File: config.mk
export PLATFORM = asap7
export DESIGN_NAME = alu_arbiter
export DESIGN_NICKNAME = d
export VERILOG_FILES = /design/src/rtl/alu_arbiter.sv
export SDC_FILE = /design/constraint.sdc
export NUM_CORES = 1
export LEC_CHECK = 0
export ABC_AREA = 1
export BUFFER_PORTS_ARGS = -buffer_cell BUFx2_ASAP7_75t_R
export CORE_MARGIN = 1
export CORE_UTILIZATION = 40
export CORNER = TC
export CTS_BUF_LIST = BUFx16f_ASAP7_75t_R
export CTS_CLUSTER_DIAMETER = 15
export DETAILED_ROUTE_END_ITERATION = 12
export PLACE_DENSITY = 0.7
export SLEW_MARGIN = 20
export SYNTH_ARGS = -nofsm -noshare
export SYNTH_HDL_FRONTEND = slang
export SYNTH_SLANG_ARGS = --single-unit
File: constraint.sdc
# times in ps, capacitances in fF
create_clock -name Clock -period 260 [get_ports Clock]
set_clock_uncertainty 10 [all_clocks]
set_input_delay 13 -clock Clock [delete_from_list [all_inputs] [get_ports Clock]]
set_output_delay 13 -clock Clock [all_outputs]
set_load 2 [all_outputs]
File: src/rtl/alu_arbiter.sv
// Two-requester arbiter in front of the shared ArithmeticLogicUnit: grant, register operands, run one ALU cycle, return the result.
// Build option: define ALU_ARB_FIXED_PRIORITY_EN to make requester 0 win every contention (round-robin otherwise).

package InstructionSetPkg;

    parameter int DataWidth      = 16;
    parameter int ImmediateWidth = 6;

    typedef enum logic [3:0] {
        MOVE, ADD, ADC, SUB, AND, OR, XOR, NAND, ROL, ROR, SHL, SHR
    } eOperation;

    typedef struct packed {
        logic Overflow;
        logic Parity;
        logic Negative;
        logic Zero;
        logic Carry;
    } sFlags;

endpackage

module alu_arbiter
    import InstructionSetPkg::*;
#(
    parameter int NumReq         = 2,
    parameter int DataWidth      = InstructionSetPkg::DataWidth,
    parameter int ImmediateWidth = InstructionSetPkg::ImmediateWidth
) (
    input  logic                                   Clock,
    input  logic                                   nReset,
    input  logic [NumReq-1:0]                      ReqValid,
    output logic [NumReq-1:0]                      ReqReady,
    input  eOperation [NumReq-1:0]                 ReqOp,
    input  logic [NumReq-1:0][DataWidth-1:0]       ReqSrc,
    input  logic [NumReq-1:0][DataWidth-1:0]       ReqDest,
    input  logic [NumReq-1:0][ImmediateWidth-1:0]  ReqImm,
    input  sFlags [NumReq-1:0]                     ReqFlags,
    output logic [NumReq-1:0]                      RspValid,
    input  logic [NumReq-1:0]                      RspReady,
    output logic [DataWidth-1:0]                   RspData,
    output sFlags                                  RspFlags,
    output eOperation                              AluOperation,
    output logic [DataWidth-1:0]                   AluSrc,
    output logic [DataWidth-1:0]                   AluDest,
    output logic [ImmediateWidth-1:0]              AluImm,
    output sFlags                                  AluFlags,
    input  logic [DataWidth-1:0]                   AluOutDest,
    input  sFlags                                  AluOutFlags,
    output logic                                   Busy,
    output logic                                   GrantId
);

    typedef enum logic [1:0] {IDLE, EXEC, RESP} eState;

    eState                     state;
    eState                     nextState;
    logic                      winner;
    logic                      contendWinner;
    logic                      accept;
    logic                      complete;
    eOperation                 opReg;
    logic [DataWidth-1:0]      srcReg;
    logic [DataWidth-1:0]      destReg;
    logic [ImmediateWidth-1:0] immReg;
    sFlags                     flagsReg;

    assign accept   = (state == IDLE) && (|ReqValid);
    assign complete = (state == RESP) && RspReady[GrantId];

`ifdef ALU_ARB_FIXED_PRIORITY_EN
    assign contendWinner = 1'b0;
`else
    logic rrPtr;

    // The pointer only moves when a transaction completes, so a requester that withdraws early keeps its turn.
    always_ff @(posedge Clock or negedge nReset) begin
        if (!nReset) begin
            rrPtr <= 1'b0;
        end else if (complete) begin
            rrPtr <= ~GrantId;
        end
    end

    assign contendWinner = rrPtr;
`endif

    always_comb begin
        winner = contendWinner;
        if (ReqValid[0] && !ReqValid[1]) begin
            winner = 1'b0;
        end else if (ReqValid[1] && !ReqValid[0]) begin
            winner = 1'b1;
        end
    end

    always_comb begin
        ReqReady  = '0;
        RspValid  = '0;
        nextState = state;
        case (state)
            IDLE: begin
                if (|ReqValid) begin
                    ReqReady[winner] = 1'b1;
                    nextState        = EXEC;
                end
            end
            EXEC: begin
                nextState = RESP;
            end
            RESP: begin
                RspValid[GrantId] = 1'b1;
                if (RspReady[GrantId]) begin
                    nextState = IDLE;
                end
            end
            default: begin
                nextState = IDLE;
            end
        endcase
    end

    always_ff @(posedge Clock or negedge nReset) begin
        if (!nReset) begin
            state <= IDLE;
        end else begin
            state <= nextState;
        end
    end

    // Operand registers feed the ALU directly, so requester payloads never reach it combinationally.
    always_ff @(posedge Clock or negedge nReset) begin
        if (!nReset) begin
            GrantId  <= 1'b0;
            opReg    <= MOVE;
            srcReg   <= '0;
            destReg  <= '0;
            immReg   <= '0;
            flagsReg <= '0;
            RspData  <= '0;
            RspFlags <= '0;
        end else begin
            if (accept) begin
                GrantId  <= winner;
                opReg    <= ReqOp[winner];
                srcReg   <= ReqSrc[winner];
                destReg  <= ReqDest[winner];
                immReg   <= ReqImm[winner];
                flagsReg <= ReqFlags[winner];
            end
            if (state == EXEC) begin
                RspData  <= AluOutDest;
                RspFlags <= AluOutFlags;
            end
        end
    end

    assign AluOperation = opReg;
    assign AluSrc       = srcReg;
    assign AluDest      = destReg;
    assign AluImm       = immReg;
    assign AluFlags     = flagsReg;
    assign Busy         = (state != IDLE);

endmodule

==> out/qor.tcl, run 1 <==
set qor(worstSetupPathType) {reg2reg}
set qor(first_global_vias) 5603
set qor(synth_area_leader_cell) {DFFASRHQNx1}
set qor(netlist.area_leader.share) 0.436
set qor(initial_utilization) 0.404
set qor(layout.cells.most_common) {BUFx2}
set qor(outcome) {finished with violations}
set qor(wl_per_cell_um) 1.64
set qor(drt_first_pass_iters) 3
set qor(tightest_slew_ps) 130
set qor(clk_latency_ps) 47
set qor(m3_use_gr) 0.195
set qor(number_of_nets_with_antenna_violations_after_routing) 0
set qor(area_of_the_mapped_netlist_um2) 62.6
set qor(worst-endpoint-arrival_ps) 286
set qor(clock_sink_count) 72
set qor(ctsHtreeMaxLevel) 3
set qor(hpwl_dp_mm) 1.11
set qor(initial_drc_count) 127
set qor(finalCriticalPeriod_ps) 257
set qor(mostFrequentLayoutCells) {BUFx2 (382), AOI21x1 (94), INVx1 (74)}
set qor(whs_ps) -0.863
set qor(fin_tns_setup_ps) 0
set qor(critical_path.n_buffers_inverters) 3
set qor(num-nets-final) 1003
set qor(register_to_register_setup_slack_ps) 3
set qor(cp_max_fo) 37
set qor(io_buffer_count) 194
set qor(clockBufferDepth) 2
set qor(tritoncts) {built}
set qor(globalRoutem4Util) 0.0291
set qor(syn_area_per_cell_um2) 0.147
set qor(total_of_warnings_raised_by_yosys) 1
set qor(grt_most_used_layer) {M2}
set qor(timing.critical_path.max_delay_family) {buffers and inverters}
set qor(grt_first_pass_wirelength_mm) 2.62
set qor(critical-path-slowest-cell) {DFFASRHQNx1}
set qor(p_leak_nw) 69.9
set qor(rr_worst_depth) 6
set qor(post_route_worst_setup_slack_ps) 2.90
set qor(critical_path.endpoint) {AluSrc[3]}
set qor(final-max-slew-violation-count) 0
set qor(rr_endpoint) {AluSrc[3]}
set qor(drc_errors) 0
set qor(synthCells) 427
set qor(grt_util_all_layers) 0.0958
set qor(netlist_top_cells_area) {DFFASRHQNx1 (44%), AOI21x1 (18%), NAND3x1 (12%), AND2x2 (6.7%), INVx1 (5.1%)}
set qor(min_period_over_period) 0.989
set qor(sequential_area_share_after_synthesis) 0.436
set qor(floorplan.die_area_um2) 210
set qor(timing.fmax_mhz) 3890
set qor(critPathMaxStageDelay_ps) 61
set qor(place_ws_ps) 22.4
set qor(syn2layout_area_growth_pct) 58.1
set qor(num-fill-cells) 734
set qor(final_core_utilization) 0.638
set qor(post_drt_via_cell_ratio) 5.59
set qor(floorplan.core_area_um2) 155
set qor(max-vdd-ir-drop_uv) 6480
set qor(num_antenna_cells) 0
set qor(clk_transition_reported_paths_ps) 11
set qor(p_per_area_mw_per_mm2) 24200
set qor(grt_m2_use) 0.197
set qor(io_pins) 195
set qor(synthDistinctLibCells) 22
set qor(number_of_clock_buffers_inserted_by_tritoncts) 9
set qor(grt_start_max_net_pins) 73
set qor(path_cells) {BUFx3 > NAND2x1 > BUFx10 > NAND3x1 > AOI21x1 > BUFx2}
set qor(violations_in_the_final_reports) {negative hold slack}
set qor(y_dimension_of_the_die_um) 14.5
set qor(final_hold_viol_count) 1
set qor(setup.worst_path.start) {contendWinner}
set qor(cp.depth) 6
set qor(crit_path_start_kind) {register}
set qor(placement_rows) 46
set qor(ctsRootBufferMaster) {BUFx16f}
set qor(capturing_element_type_of_the_critical_path) {register}
set qor(ys_seq_elements) 72
set qor(die_x_um) 14.5
set qor(timing.slew.headroom) 0.593
set qor(setup_violations) 0
set qor(total_power_mw) 2.39
set qor(gp_congestion) 0.553
set qor(worstPathRequired_ps) 289
set qor(post_route_cells_drive_above_1_share) 0.533
set qor(timing.max_cap.violations) 0
set qor(rr_startpoint) {contendWinner}
set qor(hp-class) {in2async}
set qor(route.final.wire_length_mm) 1.61
set qor(vias) 5469
set qor(globalRouteOverflowTotal) 0
[flip-flops by register name, indices dropped and copies added (netlist names), 2 cells and up]
signal / flops
AluDest: 16
AluFlags: 5
AluImm: 6
AluOperation: 4
AluSrc: 16
RspData: 16
RspFlags: 5
state: 2
[report_power, final]
group / total (mW) / internal, mW / switching (mW)
Clock: 0.394 / 0.246 / 0.148
Sequential: 0.689 / 0.587 / 0.102
Combinational: 1.31 / 0.619 / 0.686
Total: 2.39 / 1.45 / 0.937
[synthesized netlist by cell type, drive strengths merged]
library cell and count:
OAI21 3, DFFASRHQN 72, NAND3 47, INV 76, OR2 1, AND2 48
AO21 23, BUF 29, AOI211 1, NOR2 27, MAJ 1, NAND2 4
TIEHI 1, AOI21 94
[cell families (layout without fill, tap and decap cells)]
kind of cell / after synthesis / in the layout / synth area share
flops: 72 / 72 / 0.436
fa+ha+maj: 1 / 1 / 0.00210
simple gates: 127 / 127 / 0.235
compound gates: 121 / 121 / 0.216
other cells: 1 / 72 / 0.000699
buf+inv: 105 / 494 / 0.110
[timing repair]
item                                    CTS  global route
hold buffers                            160            28
resized for setup                         1             6
setup buffers                             2             1
pin swaps                                 1             1
hold endpoints to repair                141            28
endpoints found under the setup margin    2            16
[how the worst min path moves through the flow]
stage	startpoint	endpoint	slack (ps)	depth (start not counted)
final	nReset	RspData[5]	-0.9	3
after detailed placement	AluOutDest[4]	RspData[4]	28	2
after floorplan	nReset	AluDest[0]	-18	0
after CTS	ReqDest[30]	AluDest[14]	-18	3
after global placement	AluOutDest[12]	RspData[12]	28	2
after global routing	ReqFlags[7]	AluFlags[2]	0.3	4
[tightest hold or removal path: cells and delay by family]
kind / cells / cell delay, ps
buffers and inverters: 3 / 75
[routing by layer]
layer	up-vias	wire length, µm
M7	-	0
M6	0	0
M5	0	121
M4	113	140
M3	333	786
M2	2837	561
M1	2186	-
[through the flow]
step                      instances  instance area (µm²)
after global routing            979                 98.9
after detailed placement        772                 81.1
after global placement          772                 81.1
final                           979                 98.9
after floorplan                 498                 65.7
after CTS                       950                 96.4
[layout make-up]
type / count / area (µm²) / share of cell area
Multi-Input combinational cell: 249 / 28.3 / 0.287
Clock inverter: 7 / 0.481 / 0.00486
Clock buffer: 9 / 2.89 / 0.0292
Tie cell: 72 / 3.15 / 0.0318
Inverter: 76 / 3.37 / 0.0341
Tap cell: 92 / 2.68 / 0.0271
Sequential cell: 72 / 27.3 / 0.276
Timing Repair Buffer: 402 / 30.7 / 0.310
No activity file was read; power rests on OpenSTA's default activity.
==> run 2: changes to the inputs <==
PLACE_DENSITY = 0.75   (was 0.7)
SETUP_SLACK_MARGIN = 15.0   (was not set)
==> out/qor.tcl, run 2 (synthesis results as in run 1) <==
set qor(outcome) {complete, no violations}
set qor(drc_errors) 0 ;# unchanged
set qor(total_power_mw) 2.37 ;# -0.58%
set qor(io_buffer_count) 194 ;# unchanged
set qor(worstSetupPathType) {reg2reg}
set qor(hp-class) {in2reg}
set qor(drt_first_pass_iters) 4 ;# +1
set qor(footprint_of_the_multi_input_gates_um2) 28.4 ;# +0.21%
set qor(number_of_nets_with_antenna_violations_after_routing) 0 ;# unchanged
set qor(setup_violations) 0 ;# unchanged
set qor(route.layer.m2.wl_um) 561 ;# unchanged
set qor(num-fill-cells) 645 ;# -12%
set qor(p_per_area_mw_per_mm2) 23800 ;# -1.6%
set qor(clock_power_share) 0.170 ;# +0.005
set qor(route.final.wire_length_mm) 1.75 ;# +8.5%
set qor(clock_sink_count) 72 ;# unchanged
set qor(min_period_over_period) 0.926 ;# -0.0625
set qor(numPlacedInstances) 769 ;# -0.39%
set qor(io_pins) 195 ;# unchanged
set qor(cellInternalPower_mw) 1.43 ;# -1.7%
set qor(clockBufferDepth) 2 ;# unchanged
set qor(placement_rows) 46 ;# unchanged
set qor(timing.fmax_mhz) 4150 ;# +6.7%
set qor(gp_congestion) 0.580 ;# +4.9%
set qor(tritoncts) {built}
set qor(globalRouteOverflowTotal) 0 ;# unchanged
set qor(combPwrFrac) 0.539 ;# -0.008
set qor(cp_max_fo) 34 ;# -8.1%
set qor(layout.cells.most_common) {BUFx2}
set qor(clk_transition_reported_paths_ps) 11 ;# about the same
set qor(timing.max_cap.violations) 0 ;# unchanged
set qor(ctsRootBufferMaster) {BUFx16f}
set qor(power.sequential.fraction) 0.291 ;# +0.003
set qor(initial_drc_count) 139 ;# +9.4%
set qor(number_of_clock_buffers_inserted_by_tritoncts) 9 ;# unchanged
set qor(finalInstanceArea_um2) 100 ;# +1.1%
set qor(final_hold_viol_count) 0 ;# -1
set qor(capturing_element_type_of_the_critical_path) {register}
set qor(p_leak_nw) 71.0 ;# +1.6%
set qor(finish.cell_count_without_fillers) 991 ;# +1.2%
set qor(wl_m3_um) 894 ;# +14%
set qor(initial_utilization) 0.404 ;# unchanged
set qor(worstPathRequired_ps) 276 ;# -12 ps
set qor(post_route_worst_setup_slack_ps) 19.1 ;# +16.2 ps
set qor(clk_latency_ps) 48 ;# about the same
set qor(final-max-slew-violation-count) 0 ;# unchanged
set qor(post_drt_via_cell_ratio) 5.79 ;# +3.7%
set qor(finalCriticalPeriod_ps) 241 ;# -16.2 ps
set qor(detailroute.wirelength.m4_um) 191 ;# +36%
set qor(vias) 5742 ;# +5.0%
set qor(wl_per_cell_um) 1.76 ;# +7.2%
set qor(grt_util_all_layers) 0.0995 ;# +0.00373
set qor(grt_first_pass_wirelength_mm) 2.70 ;# +3.2%
set qor(fin_tns_setup_ps) 0 ;# unchanged
set qor(hpwl_dp_mm) 1.13 ;# +2.2%
set qor(timing.slew.headroom) 0.602 ;# +0.00973
set qor(grt_setup_unrepaired) {true}
set qor(y_dimension_of_the_die_um) 14.5 ;# unchanged
set qor(max-vdd-ir-drop_uv) 6400 ;# -1.3%
set qor(mostFrequentLayoutCells) {BUFx2 (391), AOI21x1 (94), INVx1 (73)}
set qor(num_antenna_cells) 0 ;# unchanged
set qor(die_x_um) 14.5 ;# unchanged
set qor(floorplan.core_area_um2) 155 ;# unchanged
set qor(place_ws_ps) 30.5 ;# +8.13 ps
set qor(crit_path_start_kind) {register}
set qor(placed_area_um2) 80.8 ;# -0.32%
set qor(dr.max_layer_used) {M5}
set qor(post_route_cells_drive_above_1_share) 0.541 ;# +0.00734
set qor(floorplan.die_area_um2) 210 ;# unchanged
set qor(worst-endpoint-arrival_ps) 257 ;# -29 ps
set qor(sw_frac_of_total) 0.399 ;# +0.00709
set qor(syn2layout_area_growth_pct) 59.8
set qor(num-nets-final) 1015 ;# +1.2%
set qor(grt_start_max_net_pins) 44 ;# -40%
set qor(tightest_slew_ps) 127 ;# -3.11 ps
set qor(switching_component_of_the_power_mw) 0.948 ;# +1.2%
set qor(first_global_vias) 5647 ;# +0.79%
set qor(register_area_um2) 27.3 ;# unchanged
set qor(ctsHtreeMaxLevel) 3 ;# unchanged
[run 2: cell types whose count changed in the layout (fill, tap and decap cells not counted), moves of 2 or more]
cell / delta
INVx2: -2
INVx4: +2
BUFx6f: +4
BUFx2: +9
[run 2: power groups by stage]
stage                     clock network (mW)  logic [mW]  registers (mW)
after floorplan                            0       0.923           0.681
after global placement                     0        1.15           0.693
after detailed placement                   0        1.17           0.696
after CTS                              0.405        1.23           0.689
after global routing                   0.418        1.34           0.700
final                                  0.404        1.28           0.691
[run 2: layer usage]
layer	track usage	vias to the layer above
M7	0	-
M6	0	0
M5	0.0393	0
M4	0.0383	114
M3	0.208	424
M2	0.200	2994
M1	-	2210
[run 2: worst max-delay path: stages (launching register included)]
cell         delay (ps)
DFFASRHQNx1          62
AND2x4               26
NAND2x2              12
BUFx3                24
BUFx10               33
AND2x2               31
AOI21x1              13
[run 2: cell type report]
cell class,instances,share of cell area
Timing Repair Buffer,414,0.316
Sequential cell,72,0.273
Multi-Input combinational cell,249,0.284
Tap cell,92,0.0268
Clock inverter,7,0.00569
Clock buffer,9,0.0289
Tie cell,72,0.0315
Inverter,76,0.0337
[run 2: worst paths after layout]
path / from / end / slack, ps / depth (start not counted)
setup / recovery: state[1] / AluSrc[5] / 19 / 6
hold / removal: ReqImm[11] / AluImm[5] / 1 / 4
setup reg to reg: state[1] / AluSrc[5] / 19 / 6
hold reg to reg: GrantId / GrantId / 57 / 1
max in group asynchronous: nReset / AluDest[12] / 169 / 4
min in group asynchronous: nReset / RspFlags[0] / 14 / 4
[run 2: metrics by stage]
step	utilization	hold slack [ps]
4_1_cts	0.622	-17.5
3_5_place_dp	0.522	28.1
2_1_floorplan	-	-18.2
5_1_grt	0.645	0.387
6_report	0.645	1.16
3_3_place_gp	0.522	27.7
[run 2: repair_timing]
action                                  in CTS  in global routing
pin swaps                                    1                  2
setup buffers                                2                  6
endpoints found under the hold margin       96                 38
gates cloned                                 1                  0
endpoints found under the setup margin       2                 31
gates resized for setup                      5                  5
hold buffers                               159                 38
==> run 3: changes to the inputs <==
HOLD_SLACK_MARGIN = 5.0   (was not set)
==> out/qor.tcl, run 3 (synthesis results as in run 1) <==
set qor(timing.max_cap.violations) 0 ;# unchanged
set qor(post_drt_via_cell_ratio) 5.71 ;# -1.5%
set qor(p_per_area_mw_per_mm2) 23200 ;# -2.2%
set qor(vias) 5877 ;# +2.4%
set qor(placement_rows) 46 ;# unchanged
set qor(finalInstanceArea_um2) 103 ;# +2.8%
set qor(hpwl_dp_mm) 1.13 ;# unchanged
set qor(first_global_vias) 5647 ;# unchanged
set qor(finalCriticalPeriod_ps) 242 ;# +0.834 ps
set qor(setup_violations) 0 ;# unchanged
set qor(clk_latency_ps) 48 ;# about the same
set qor(min_period_over_period) 0.930 ;# +0.00321
set qor(io_buffer_count) 194 ;# unchanged
set qor(floorplan.die_area_um2) 210 ;# unchanged
set qor(die_x_um) 14.5 ;# unchanged
set qor(clk_transition_reported_paths_ps) 11 ;# about the same
set qor(total_power_mw) 2.39 ;# +0.59%
set qor(ctsHtreeMaxLevel) 3 ;# unchanged
set qor(timing.slew.headroom) 0.591 ;# -0.0117
set qor(wl_m3_um) 944 ;# +5.6%
set qor(worst-endpoint-arrival_ps) 259 ;# about the same
set qor(num_antenna_cells) 0 ;# unchanged
set qor(grt_m2_use) 0.201 ;# +0.00105
set qor(fin_tns_setup_ps) 0 ;# unchanged
set qor(floorplan.core_area_um2) 155 ;# unchanged
set qor(grt_first_pass_wirelength_mm) 2.71 ;# +0.30%
set qor(num-nets-final) 1054 ;# +3.8%
set qor(mostFrequentLayoutCells) {BUFx2 (430), AOI21x1 (94), INVx1 (73)}
set qor(drc_errors) 0 ;# unchanged
set qor(y_dimension_of_the_die_um) 14.5 ;# unchanged
set qor(capturing_element_type_of_the_critical_path) {register}
set qor(route.final.wire_length_mm) 1.82 ;# +4.0%
set qor(initial_drc_count) 132 ;# -5.0%
set qor(ctsRootBufferMaster) {BUFx16f}
set qor(clockBufferDepth) 2 ;# unchanged
set qor(grt_most_used_layer) {M3}
set qor(layout.cells.most_common) {BUFx2}
set qor(tritoncts) {built}
set qor(initial_utilization) 0.404 ;# unchanged
set qor(number_of_nets_with_antenna_violations_after_routing) 0 ;# unchanged
set qor(globalRouteOverflowTotal) 0 ;# unchanged
set qor(final-max-slew-violation-count) 0 ;# unchanged
set qor(globalRoutem4Util) 0.0374 ;# -0.000943
set qor(post_route_cells_drive_above_1_share) 0.560 ;# +0.0191
set qor(tightest_slew_ps) 131 ;# +3.73 ps
set qor(outcome) {complete, no violations}
set qor(m3_use_gr) 0.209 ;# +0.00145
set qor(timing.fmax_mhz) 4140 ;# -0.34%
set qor(placed_area_um2) 80.8 ;# unchanged
set qor(max-vdd-ir-drop_uv) 6460 ;# +0.87%
set qor(worstPathRequired_ps) 277 ;# about the same
set qor(grt_setup_unrepaired) {true}
set qor(hp-class) {in2reg}
set qor(wl_per_cell_um) 1.76 ;# about the same
set qor(cp_max_fo) 34 ;# unchanged
set qor(syn2layout_area_growth_pct) 64.3
set qor(clock_sink_count) 72 ;# unchanged
set qor(finish.cell_count_without_fillers) 1030 ;# +3.9%
set qor(detailroute.wirelength.m4_um) 189 ;# -1.0%
set qor(worstSetupPathType) {reg2reg}
set qor(route.layer.m2.wl_um) 576 ;# +2.7%
set qor(drt_first_pass_iters) 6 ;# +2
set qor(crit_path_start_kind) {register}
set qor(p_leak_nw) 73.7 ;# +3.7%
set qor(whs_ps) 6.47 ;# +5.32 ps
set qor(final_hold_viol_count) 0 ;# unchanged
set qor(grt_start_max_net_pins) 44 ;# unchanged
set qor(number_of_clock_buffers_inserted_by_tritoncts) 9 ;# unchanged
set qor(io_pins) 195 ;# unchanged
set qor(gp_congestion) 0.580 ;# unchanged
set qor(numPlacedInstances) 769 ;# unchanged
set qor(grt_util_all_layers) 0.0999 ;# +0.000367
-- run 3: final cells by class --
class                   instances  area, µm²
fillers                       633       52.1
clock inverters                 7      0.569
inverters                      76       3.37
flip-flops and latches         72       27.3
repair buffers                453       34.5
multi-input cells             249       28.4
clock buffers                   9       2.89
tie cells                      72       3.15
well taps                      92       2.68
-- run 3: stage by stage --
| stage | worst slack, ps | util |
|---|---|---|
| after global routing | 13.2 | 0.664 |
| after detailed placement | 30.5 | 0.522 |
| final | 18.3 | 0.664 |
| after global placement | 35.6 | 0.522 |
| after CTS | 15.8 | 0.622 |
| after floorplan | 34.8 | - |
-- run 3: layer usage --
| layer | vias up | share of wire |
|---|---|---|
| M1 | 2288 | - |
| M2 | 3065 | 0.32 |
| M3 | 407 | 0.52 |
| M4 | 117 | 0.10 |
| M5 | 0 | 0.058 |
| M6 | 0 | 0 |
| M7 | - | 0 |
-- run 3: worst max-delay path, cell delays in order, from the launching register on --
cell and delay, ps:
DFFASRHQNx1 61, AND2x4 26, NAND2x2 12, BUFx3 24, BUFx10 33, AND2x2 32, AOI21x1 12
-- run 3: path summary, 6_finish.rpt --
kind | slack (ps) | depth (start not counted) | end | from
setup / recovery | 18 | 6 | AluImm[1] | state[1]
hold / removal | 6 | 4 | AluDest[14] | ReqDest[30]
setup reg to reg | 18 | 6 | AluImm[1] | state[1]
hold reg to reg | 57 | 1 | GrantId | GrantId
max in group asynchronous | 168 | 4 | AluDest[12] | nReset
min in group asynchronous | 14 | 4 | RspData[2] | nReset
-- run 3: power by group --
part	switching [mW]	leakage, nW	internal (mW)
Combinational	0.694	55.4	0.599
Clock	0.155	5.24	0.248
Sequential	0.106	13.0	0.587
Total	0.955	73.7	1.43
-- run 3: timing repair --
| action | 4_1_cts | 5_1_grt |
|---|---|---|
| cloned | 1 | 0 |
| hold buffers | 158 | 78 |
| endpoints found under the setup margin | 2 | 31 |
| hold endpoints to repair | 97 | 40 |
| pin swaps | 1 | 2 |
| gates resized for setup | 5 | 5 |
| setup buffers | 2 | 6 |
